File: src/rtl/io_stream_unit.sv
// Run-length token expander: turns host RLE tokens into ROW_SIZE-bit rows and streams
// a programmed number of rows downstream. Optional raw-token mode: IO_STREAM_RAW_BYPASS_EN.
module io_stream_unit #(
    parameter int SECTION_SIZE = 4,
    parameter int ROW_SIZE     = 16,
    parameter int CNT_W        = 8
) (
    input  logic                    clk,
    input  logic                    rst,
    input  logic                    load,
    input  logic                    cnn_img,
    input  logic [CNT_W-1:0]        row_count,
`ifdef IO_STREAM_RAW_BYPASS_EN
    input  logic                    raw_mode,
`endif
    input  logic                    interrupt,
    input  logic [SECTION_SIZE-1:0] inputSection,
    output logic                    in_ready,
    output logic                    out_valid,
    input  logic                    out_ready,
    output logic [ROW_SIZE-1:0]     decompressedData,
    output logic                    out_dest,
    output logic                    done,
    output logic                    overrun,
    output logic [1:0]              state_dbg
);

    // Handshakes: a token moves when interrupt && in_ready, a row moves when
    // out_valid && out_ready, both on the rising edge; producers hold until taken.

    localparam int FW = $clog2(ROW_SIZE + 1);
    localparam int RW = SECTION_SIZE;

    typedef enum logic [1:0] {
        IDLE = 2'd0,
        FILL = 2'd1,
        EMIT = 2'd2,
        DONE = 2'd3
    } state_t;

    state_t              state;
    logic [FW-1:0]       fill_cnt;
    logic                run_bit;
    logic [RW-1:0]       run_left;
    logic [CNT_W-1:0]    rows_left;
    logic [ROW_SIZE-1:0] row;
    logic                raw_q;

    logic                accept;
    logic                act_bit;
    logic [FW-1:0]       act_len;
    logic [FW-1:0]       space;
    logic [FW-1:0]       n;
    logic [FW-1:0]       fill_next;
    logic [RW-1:0]       run_next;
    logic [ROW_SIZE-1:0] row_next;
    logic [ROW_SIZE-1:0] raw_mask;

    assign in_ready         = (state == FILL) && (run_left == '0);
    assign accept           = interrupt && in_ready;
    assign out_valid        = (state == EMIT);
    assign done             = (state == DONE);
    assign overrun          = (state == DONE) && (run_left != '0);
    assign decompressedData = row;
    assign state_dbg        = state;

    // A pending run always takes priority; in_ready is low while one exists.
    always_comb begin
        act_bit  = run_bit;
        act_len  = '0;
        raw_mask = '0;
        if (run_left != '0) begin
            act_len = FW'(run_left);
        end else if (accept) begin
            act_bit = inputSection[SECTION_SIZE-1];
            act_len = FW'(inputSection[SECTION_SIZE-2:0]) + FW'(1);
        end
        space     = FW'(ROW_SIZE) - fill_cnt;
        n         = (act_len < space) ? act_len : space;
        run_next  = RW'(act_len - n);
        fill_next = fill_cnt + n;
        row_next  = row;
        for (int i = 0; i < ROW_SIZE; i++) begin
            if ((FW'(i) >= fill_cnt) && (FW'(i) < fill_next)) begin
                row_next[i] = act_bit;
            end
        end
        if (raw_q) begin
            run_next  = '0;
            fill_next = fill_cnt;
            row_next  = row;
            if (accept) begin
                raw_mask  = ROW_SIZE'({SECTION_SIZE{1'b1}}) << fill_cnt;
                row_next  = (row & ~raw_mask) | (ROW_SIZE'(inputSection) << fill_cnt);
                fill_next = fill_cnt + FW'(SECTION_SIZE);
            end
        end
    end

    always_ff @(posedge clk or posedge rst) begin
        if (rst) begin
            state     <= IDLE;
            fill_cnt  <= '0;
            run_bit   <= 1'b0;
            run_left  <= '0;
            rows_left <= '0;
            row       <= '0;
            out_dest  <= 1'b0;
            raw_q     <= 1'b0;
        end else begin
            case (state)
                IDLE: begin
                    if (load) begin
                        out_dest  <= cnn_img;
                        rows_left <= row_count;
                        fill_cnt  <= '0;
                        run_left  <= '0;
`ifdef IO_STREAM_RAW_BYPASS_EN
                        raw_q     <= raw_mode;
`else
                        raw_q     <= 1'b0;
`endif
                        state     <= (row_count == '0) ? DONE : FILL;
                    end
                end
                FILL: begin
                    row      <= row_next;
                    fill_cnt <= fill_next;
                    run_left <= run_next;
                    run_bit  <= act_bit;
                    if (fill_next == FW'(ROW_SIZE)) begin
                        state <= EMIT;
                    end
                end
                EMIT: begin
                    // run_left is left untouched so a spanning run continues in the next row.
                    if (out_ready) begin
                        fill_cnt  <= '0;
                        rows_left <= rows_left - CNT_W'(1);
                        state     <= (rows_left == CNT_W'(1)) ? DONE : FILL;
                    end
                end
                DONE: begin
                    run_left <= '0;
                    state    <= IDLE;
                end
                default: state <= IDLE;
            endcase
        end
    end

endmodule

File: config.mk
export PLATFORM = ihp-sg13g2
export DESIGN_NAME = io_stream_unit
export DESIGN_NICKNAME = d
export VERILOG_FILES = /design/src/rtl/io_stream_unit.sv
export SDC_FILE = /design/constraint.sdc
export NUM_CORES = 1
export LEC_CHECK = 0
export BUFFER_PORTS_ARGS = -buffer_cell sg13g2_buf_2
export CAP_MARGIN = 0
export CORE_MARGIN = 20
export CORE_UTILIZATION = 39
export DETAILED_ROUTE_END_ITERATION = 10
export HOLD_SLACK_MARGIN = 0.05
export PLACE_DENSITY_LB_ADDON = 0.15
export SLEW_MARGIN = 10
export SYNTH_ARGS = -nofsm -noshare
export SYNTH_HDL_FRONTEND = slang
export SYNTH_SLANG_ARGS = --single-unit
File: constraint.sdc
create_clock -name clk -period 1.89 [get_ports clk]
set_clock_uncertainty 0.05 [all_clocks]
set_input_delay 0 -clock clk [delete_from_list [all_inputs] [get_ports clk]]
set_output_delay 0 -clock clk [all_outputs]
set_load 0.05 [all_outputs]
==> run_results.csv, run 1 <==
group,metric,value,unit
run_status,status,"complete, but fails checks",
run_status,violations,"negative setup slack",
floorplan,die-width,160,um
drt,dr.first_iter.drc_count,205,
final_layout,layout.nets,582,
cts,clk_latency,0.23,ns
drt,avgRoutedWirePerCell,23.3,um
final_layout,synthToLayoutAreaGrowth,24.2,%
placement,postPlaceCellArea,6270,um^2
floorplan,rows,30,
cts,numCtsBuffers,9,
grt,track_usage,0.0692,
min_path,min_path_type,"reg2reg",
final_layout,final_util,0.512,
yosys,yosys.area.top_type,"dfrbpq_1",
sta,finalSetupViolCount,18,
final_layout,final_area,6940,um^2
power_and_ir_drop,pwr_density_cell,569,nW/um^2
cts,cts.path.max_buffers,2,
yosys,ys_seq_area_frac,0.324,
sta,final-hold-violation-count,0,
drt,metal4_length,373,um
floorplan,dieArea,25500,um^2
drt,wl_metal3,5870,um
placement,gp_congestion,0.509,
floorplan,core,13600,um^2
floorplan,die-height,160,um
drt,ant_nets,0,
drt,vias,3397,
final_layout,antenna_cells,0,
placement,dpl.hpwl,10500,um
sta,drv_fanout,0,
sta,rsz0062_at_grt,"true",
run,drv_cap,0,
final_layout,drive_gt1_frac,0.201,
floorplan,ios,41,
setup_path,critPathCaptureType,"flop",
final_layout,mostFrequentLayoutCells,"98 x buf_1, 60 x buf_2, 46 x o21ai_1, 39 x nor2_1, 35 x dfrbpq_1",
drt,vias_per_cell,5.98,
placement,pre_cts_ws,-0.147,ns
setup_path,cp_max_fo,4,
sta,tightest_slew,0.268,ns
grt,grt_max_degree,9,
grt,grt_pass1_vias,3307,
grt,grt_pass1_wl,20500,um
drt,metal2_length,7010,um
yosys,ys_warn_count,1,
setup_path,arrival,2.07,ns
final_layout,final_common_cell,"buf_1",
sta,final.period_utilization,1.06,
floorplan,n_tap_cell,0,
yosys,synth.distinct_cells,41,
sta,post-route-min-period,2.01,ns
setup_path,required,1.96,ns
drt,top_layer_used,"Metal4",
drt,drt_first_pass_iters,4,
sta,fmax,0.498,GHz
cts,cts_num_sinks,37,
cts,root_buffer,"buf_4",
floorplan,initial_core_util,0.412,
sta,fin_ws,-0.117,ns
drt,drcViolationCount,0,
yosys,syn_avg_cell_area,13.6,um^2
yosys,ys_ff_latch,37,
yosys,synth_fp_nets,430,
cts,cts_max_level,3,
grt,overflow,0,
power_and_ir_drop,ir_worst_vdd,6.29,mV
grt,antenna_found_initial,0,
yosys,ys_top_cells_by_area,"dfrbpq_1 32%, o21ai_1 7.5%, nor2_1 5.6%",
drt,drt_wl_total,13300,um
cts,path_clk_slew,0.04,ns
cts,cts_tree,"built",
yosys,synth_cells,412,
setup_path,critPathLaunchType,"flop",
yosys,synth_area,5590,um^2
sta,drv_slew,0,
sta,slew_headroom,0.893,
yosys,yosys.area.top_type_share,0.324,
power_and_ir_drop,p_leak,443,nW
placement,portBuffers,40,
setup_path,critical_path_class,"reg2reg",
[layer usage]
layer   track usage  up-vias
Metal5            0        -
Metal3        0.112       87
Metal1            -     1779
Metal4            0        0
Metal2        0.172     1531
[cells by family (layout without fill, tap and decap cells)]
family	Yosys count	after routing	synth area share
xor gates and xnor gates	9	9	0.0234
DFF	37	37	0.324
buffers and inverters	51	207	0.0981
and+or+nand+nor	188	188	0.300
AOI/OAI and AO/OA	115	115	0.214
muxes	12	12	0.0396
[critical path, cell delays in order (launching register included)]
cell	delay, ns
dfrbpq_1	0.18
or4_1	0.25
buf_2	0.12
nor3_2	0.14
buf_2	0.12
o21ai_1	0.07
o21ai_1	0.07
buf_1	0.11
a21o_1	0.07
o21ai_1	0.10
a21oi_2	0.09
nand4_1	0.11
buf_4	0.11
o21ai_1	0.12
mux2_1	0.18
[power breakdown]
part / total (mW) / internal (mW) / switching (mW)
registers: 1.48 / 1.39 / 0.0963
logic: 2.07 / 0.786 / 1.28
clock network: 0.395 / 0.197 / 0.198
total: 3.95 / 2.37 / 1.57
[per-stage QoR]
stage | hold WS [ns] | instances | TNS, ns | total power [mW]
finish | 0.261 | 568 | -1.42 | 3.95
global route | 0.262 | 568 | -4.50 | 4.22
CTS | 0.263 | 557 | -0.877 | 3.89
detailed placement | 0.140 | 519 | -1.91 | 3.45
global placement | 0.149 | 519 | -1.28 | 3.44
floorplan | 0.0522 | 412 | -1.68 | 2.93
[path summary, 6_finish.rpt]
kind / end / from / slack [ns] / cells after the start
max in group asynchronous: decompressedData[12] / rst / 0.87 / 5
hold / removal: rows_left[6] / rows_left[6] / 0.26 / 2
hold reg to reg: rows_left[6] / rows_left[6] / 0.26 / 2
setup reg to reg: decompressedData[8] / run_left[0] / -0.12 / 14
min in group asynchronous: run_bit / rst / 0.39 / 3
setup / recovery: decompressedData[8] / run_left[0] / -0.12 / 14
[state kept, by name, indices dropped and copies added (netlist names)]
| name | flops |
|---|---|
| fill_cnt | 5 |
| run_left | 4 |
| decompressedData | 16 |
| state_dbg | 2 |
| run_bit | 1 |
| rows_left | 8 |
| out_dest | 1 |
[cell type report]
type / instances / area (um^2)
fillers: 834 / 6620
clock buffers: 12 / 152
inverters: 18 / 99.8
multi-input cells: 324 / 3290
repair buffers: 174 / 1560
clock inverters: 3 / 16.3
flip-flops and latches: 37 / 1820
[cell usage after synthesis, drive strengths merged]
cell    count
buf        33
xor2        1
or4         1
nand2      34
and2       18
nand2b     11
dfrbpq     37
or3         2
a21oi      34
nor2b      10
a22oi       8
nand4       3
o21ai      46
nand3      23
nand3b      3
inv        18
nor2       45
nor4        7
or2         7
and4        1
mux2       12
xnor2       8
and3        2
nor3       21
a221oi     13
a21o       14
[what timing repair did]
action | 4_1_cts | 5_1_grt
gates resized for setup | 11 | 22
hold buffers | 13 | 0
setup buffers | 10 | 15
pin swaps | 12 | 19
hold endpoints to repair | 14 | 0
endpoints found under the setup margin | 18 | 23
(Power assumes the default switching activity.)
==> inputs of run 2 (changes only) <==
--- a/config.mk
+++ b/config.mk
@@ -9,6 +9,7 @@
 export CAP_MARGIN = 0
 export CORE_MARGIN = 20
 export CORE_UTILIZATION = 39
+export CTS_BUF_LIST = sg13g2_buf_16
 export DETAILED_ROUTE_END_ITERATION = 10
 export HOLD_SLACK_MARGIN = 0.05
 export PLACE_DENSITY_LB_ADDON = 0.15
==> constraint.sdc (replaced) <==
create_clock -name clk -period 1.8 [get_ports clk]
set_clock_uncertainty 0.05 [all_clocks]
set_input_delay 0 -clock clk [delete_from_list [all_inputs] [get_ports clk]]
set_output_delay 0 -clock clk [all_outputs]
set_load 0.05 [all_outputs]
==> run 2 against run 1 <==
  * The run still ends with negative setup slack unresolved
  * Die area did not move
  * Combinational power rose by 5%
  * Global-route usage rose by 0.081 points
  * Sequential share of layout area is 0.94 points lower
  * Non-clock buffer count grew 4
  * Final cell count up 0.70%
  * Cell area grew 3.8%
  * Setup slack worse by 0.087 ns
  * Power increased by 21%
  * Sequential power is 6% higher
  * Critical path depth down 1
  * Largest cell class unchanged
==> run_results.csv, run 2 (same netlist as run 1, synthesis figures left out) <==
group,metric,value,unit
grt,grt_max_degree,9,
drt,avgRoutedWirePerCell,23.5,um
setup_path,critPathCaptureType,"flop",
power_and_ir_drop,pwr-share-clk,0.216,
placement,gp_congestion,0.512,
drt,drcViolationCount,0,
power_and_ir_drop,p_int,3.01,mW
cts,clk_latency,0.16,ns
grt,grt_pass1_vias,3374,
floorplan,core,13600,um^2
run,drv_cap,0,
floorplan,die-width,160,um
floorplan,ios,41,
run_status,status,"complete, but fails checks",
sta,fin_ws,-0.204,ns
power_and_ir_drop,pwr_density_cell,661,nW/um^2
sta,finalSetupViolCount,22,
min_path,holdPathEnd,"state_dbg[1]",
setup_path,critical_path_class,"reg2reg",
sta,drv_fanout,0,
sta,slew_headroom,0.890,
drt,vias,3432,
floorplan,dieArea,25500,um^2
min_path,holdPathStages,5,
power_and_ir_drop,p_leak,430,nW
sta,rsz0062_at_grt,"true",
placement,post-place-cells,528,
floorplan,n_tap_cell,0,
placement,portBuffers,40,
final_layout,antenna_cells,0,
placement,dpl.hpwl,10600,um
drt,drt_wl_total,13400,um
min_path,min_path_type,"in2reg",
power_and_ir_drop,switching_power,1.75,mW
grt,track_usage,0.0701,
sta,fmax,0.499,GHz
placement,pre_cts_ws,-0.297,ns
grt,antenna_found_initial,0,
final_layout,synthToLayoutAreaGrowth,29.0,%
placement,postPlaceCellArea,6340,um^2
cts,numCtsBuffers,9,
setup_path,critPathLaunchType,"flop",
power_and_ir_drop,seqPwrFrac,0.329,
min_path,min_from,"load",
drt,drt_first_pass_iters,4,
floorplan,rows,30,
final_layout,mostFrequentLayoutCells,"107 x buf_1, 55 x buf_2, 46 x o21ai_1, 39 x nor2_1, 34 x dfrbpq_1",
cts,cts_max_level,3,
cts,path_clk_slew,0.02,ns
grt,overflow,0,
setup_path,cp_max_fo,6,
power_and_ir_drop,swShare,0.367,
final_layout,final_common_cell,"buf_1",
setup_path,regToRegSetupSlack,-0.20,ns
drt,dr.first_iter.drc_count,176,
final_layout,final_cells,572,
cts,cts_num_sinks,37,
sta,setup_tns,-3.31,ns
power_and_ir_drop,fin_total_pwr,4.76,mW
cts,root_buffer,"buf_16",
sta,post-route-min-period,2.00,ns
grt,grt_pass1_wl,20900,um
final_layout,final_util,0.532,
run_status,violations,"negative setup slack",
setup_path,r2r-start,"run_left[0]",
floorplan,die-height,160,um
drt,vias_per_cell,6.00,
floorplan,initial_core_util,0.412,
setup_path,required,1.76,ns
sta,whs,0.0602,ns
sta,final-hold-violation-count,0,
setup_path,r2r_end,"decompressedData[0]",
final_layout,fill_cells,846,
power_and_ir_drop,ir_worst_vdd,6.98,mV
final_layout,final_area,7200,um^2
sta,drv_slew,0,
final_layout,layout.nets,586,
setup_path,r2r_cells,13,
sta,tightest_slew,0.275,ns
final_layout,drive_gt1_frac,0.196,
setup_path,arrival,1.97,ns
cts,cts.path.max_buffers,2,
sta,final.period_utilization,1.11,
cts,cts_tree,"built",
drt,ant_nets,0,
final_layout,largest_reg_flops,16,
power_and_ir_drop,p_comb_frac,0.455,
run 2: cell type report:
cell class                      instances  area (um^2)  share of cell area
Clock buffer                            9          408              0.0567
Clock inverter                          6         32.7             0.00453
Inverter                               18         99.8              0.0139
Multi-Input combinational cell        324         3300               0.459
Sequential cell                        37         1820               0.252
Timing Repair Buffer                  178         1540               0.214
run 2: routing by layer:
layer	vias up	GRT usage	wire length, um
Metal1	1793	-	-
Metal2	1554	0.173	7180
Metal3	85	0.114	5890
Metal4	0	0	369
Metal5	-	0	0
run 2: power groups by stage:
stage | registers [mW] | logic, mW | clock network (mW)
final | 1.57 | 2.17 | 1.03
after global routing | 1.59 | 2.37 | 1.08
after CTS | 1.57 | 2.12 | 1.04
after detailed placement | 1.58 | 2.07 | 0
after global placement | 1.57 | 2.04 | 0
after floorplan | 1.76 | 1.32 | 0
run 2: timing repair:
action	CTS	global route
pin swaps	22	27
resized for setup	11	20
setup buffers	7	18
hold endpoints to repair	9	0
hold buffers	9	0
cloned	0	0
setup endpoints to repair	20	25
run 2: worst max path at each step:
stage                            start                    to  slack (ns)  cells after the start
after detailed placement   run_left[2]   decompressedData[0]       -0.30                     12
after global routing       run_left[1]   decompressedData[0]       -0.35                     13
final                      run_left[0]   decompressedData[0]       -0.20                     13
after CTS                  run_left[3]  decompressedData[12]       -0.17                     13
after floorplan           state_dbg[1]   decompressedData[8]       -0.27                     14
after global placement     run_left[0]  decompressedData[12]       -0.25                     11
run 2: worst max-delay path, cell delays in order (launching register included):
cell	delay, ns
dfrbpq_2	0.18
or4_1	0.14
nor4_2	0.05
buf_2	0.10
o21ai_1	0.13
and3_2	0.21
a21oi_1	0.08
o21ai_1	0.14
buf_4	0.14
a21oi_2	0.11
o21ai_1	0.13
buf_2	0.15
nand2_2	0.07
a221oi_1	0.18
==> inputs of run 3 (changes only) <==
--- a/config.mk
+++ b/config.mk
@@ -5,6 +5,7 @@
 export SDC_FILE = /design/constraint.sdc
 export NUM_CORES = 1
 export LEC_CHECK = 0
+export ABC_AREA = 1
 export BUFFER_PORTS_ARGS = -buffer_cell sg13g2_buf_2
 export CAP_MARGIN = 0
 export CORE_MARGIN = 20
==> run 3 against run 2 <==
  * First-iteration DRC count fell by 19%
  * Highest routed layer is now Metal5
  * Final cell count fell by 10%
  * Non-clock buffer count fell by 17
  * Global-route usage is 0.49 points lower
  * The flow still finishes with violations (negative setup slack)
  * Routed wire length down 25%
  * Sequential cell count unchanged
  * Register-to-register slack lost 0.30 ns
  * Power increased by 28%
==> run_results.csv, run 3 <==
group,metric,value,unit
cts,numCtsBuffers,9,
final_layout,drive_gt1_frac,0.236,
cts,path_clk_slew,0.02,ns
floorplan,die-height,145,um
yosys,ys_warn_count,1,
cts,cts_max_level,3,
floorplan,die-width,145,um
drt,metal4_length,273,um
yosys,yosys.area.top_type,"dfrbpq_1",
yosys,synth_fp_nets,357,
min_path,min_path_type,"in2reg",
drt,metal2_length,5530,um
yosys,synth.distinct_cells,27,
yosys,yosys.area_share.simple,0.343,
setup_path,cp_max_fo,7,
drt,vias_per_cell,5.33,
placement,dpl.hpwl,7660,um
final_layout,layout.nets,526,
floorplan,rows,27,
yosys,ys_ff_latch,37,
placement,portBuffers,40,
yosys,ys.flop_type,"dfrbpq_1",
drt,wl_metal3,4240,um
yosys,syn_avg_cell_area,12.8,um^2
drt,drt_first_pass_iters,4,
sta,tightest_slew,0.244,ns
final_layout,antenna_cells,0,
sta,setup_tns,-7.92,ns
sta,drv_fanout,0,
cts,cts_num_sinks,37,
setup_path,arrival,2.28,ns
grt,antenna_found_initial,0,
cts,cts.path.max_buffers,2,
floorplan,ios,41,
power_and_ir_drop,p_leak,312,nW
yosys,synth_most_common_cell,"nand2_1",
sta,fin_ws,-0.500,ns
yosys,yosys.area.top_type_share,0.419,
yosys,synth_cells,339,
final_layout,synthToLayoutAreaGrowth,44.5,%
sta,slew_headroom,0.903,
sta,finalSetupViolCount,20,
sta,fmax,0.435,GHz
run_status,violations,"negative setup slack",
drt,vias,2728,
cts,clk_latency,0.16,ns
power_and_ir_drop,pwr_density_cell,978,nW/um^2
grt,grt_pass1_wl,16000,um
grt,grt_max_degree,9,
floorplan,n_tap_cell,0,
drt,avgRoutedWirePerCell,19.7,um
sta,post-route-min-period,2.30,ns
placement,gp_congestion,0.504,
run_status,status,"complete, but fails checks",
sta,final-hold-violation-count,0,
yosys,ys_seq_area_frac,0.419,
sta,drv_slew,0,
yosys,synth_area,4320,um^2
sta,final.period_utilization,1.28,
setup_path,required,1.78,ns
drt,top_layer_used,"Metal5",
setup_path,r2r_cells,18,
floorplan,initial_core_util,0.403,
drt,drcViolationCount,0,
grt,track_usage,0.0651,
final_layout,final_util,0.582,
final_layout,final_common_cell,"buf_1",
yosys,synth_comb_area_leader,"simple AND/OR/NAND/NOR gates",
drt,ant_nets,0,
power_and_ir_drop,ir_worst_vdd,17.7,mV
drt,drt_wl_total,10100,um
yosys,synth_compound_area_frac,0.136,
run,drv_cap,0,
drt,dr.first_iter.drc_count,142,
cts,cts_tree,"built",
cts,root_buffer,"buf_16",
grt,grt_pass1_vias,2667,
yosys,ys_top_cells_by_area,"dfrbpq_1 42%, nand2_1 13%, o21ai_1 8.8%",
setup_path,critical_path_class,"reg2reg",
yosys,synthTopCellsByCount,"79 x nand2_1, 44 x inv_1, 42 x o21ai_1, 38 x nor2_1, 37 x dfrbpq_1",
final_layout,largest_reg_flops,16,
final_layout,mostFrequentLayoutCells,"105 x buf_1, 60 x nand2_1, 48 x buf_2, 44 x inv_1, 42 x o21ai_1",
setup_path,critPathLaunchType,"flop",
floorplan,dieArea,21100,um^2
grt,overflow,0,
yosys,synth_xor_area_frac,0.0336,
setup_path,critPathCaptureType,"flop",
floorplan,core,10700,um^2
min_path,holdPathStages,4,
sta,rsz0062_at_grt,"true",
yosys,synthMuxAreaShare,0.00420,
[run 3: worst max-delay path: stages (launching register included)]
cell	delay, ns
dfrbpq_2	0.19
nor2_1	0.06
inv_1	0.05
nor2_1	0.09
nand2_1	0.12
xnor2_1	0.16
nand3b_1	0.19
nand2_2	0.13
buf_2	0.11
a21oi_2	0.07
nand2b_2	0.13
nand3_1	0.09
nand3_1	0.15
nand3_1	0.14
buf_1	0.12
nand2_2	0.08
nor3_2	0.11
nand2_1	0.07
o21ai_1	0.04
[run 3: kinds of logic after synthesis]
logic type	after synthesis
buf+inv	49
simple gates	180
compound gates	62
flops	37
mux	1
xor+xnor	10
[run 3: metrics by stage]
stage | cell area [um^2] | hold WS (ns) | cells | power [mW] | setup WS (ns)
after floorplan | 4350 | 0.0812 | 339 | 3.59 | -0.578
after detailed placement | 5290 | 0.147 | 458 | 4.56 | -0.539
after global routing | 6250 | 0.0899 | 512 | 6.53 | -0.698
final | 6250 | 0.0783 | 512 | 6.11 | -0.500
after CTS | 6120 | 0.0626 | 505 | 5.88 | -0.434
after global placement | 5290 | 0.147 | 458 | 4.53 | -0.413
[run 3: worst paths after layout]
kind / start / endpoint / slack, ns
worst max-delay path: fill_cnt[1] / decompressedData[12] / -0.50
worst min-delay path: row_count[4] / rows_left[4] / 0.08
worst max register to register: fill_cnt[1] / decompressedData[12] / -0.50
worst min register to register: decompressedData[14] / decompressedData[14] / 0.23
max in group asynchronous: rst / decompressedData[12] / 1.00
min in group asynchronous: rst / fill_cnt[1] / 0.15
[run 3: power breakdown]
| group | switching, mW | total (mW) | internal, mW |
|---|---|---|---|
| registers | 0.117 | 1.72 | 1.60 |
| logic | 2.09 | 3.38 | 1.28 |
| clock network | 0.279 | 1.01 | 0.735 |
[run 3: final cells by class]
cell class,instances,area (um^2)
Clock buffer,9,408
Clock inverter,6,32.7
Inverter,46,269
Sequential cell,37,1820
Multi-Input combinational cell,253,2380
Fill cell,638,4480
Timing Repair Buffer,161,1340
[run 3: what timing repair did]
action	in CTS	in global routing
setup buffers	26	16
endpoints found under the setup margin	20	21
pin swaps	17	23
hold buffers	7	0
gates resized for setup	26	24
hold endpoints to repair	7	0
[run 3: metal layers]
metal | vias up | track usage
Metal2 | 1191 | 0.168
Metal5 | - | 0
Metal4 | 6 | 0
Metal1 | 1467 | -
Metal3 | 64 | 0.101
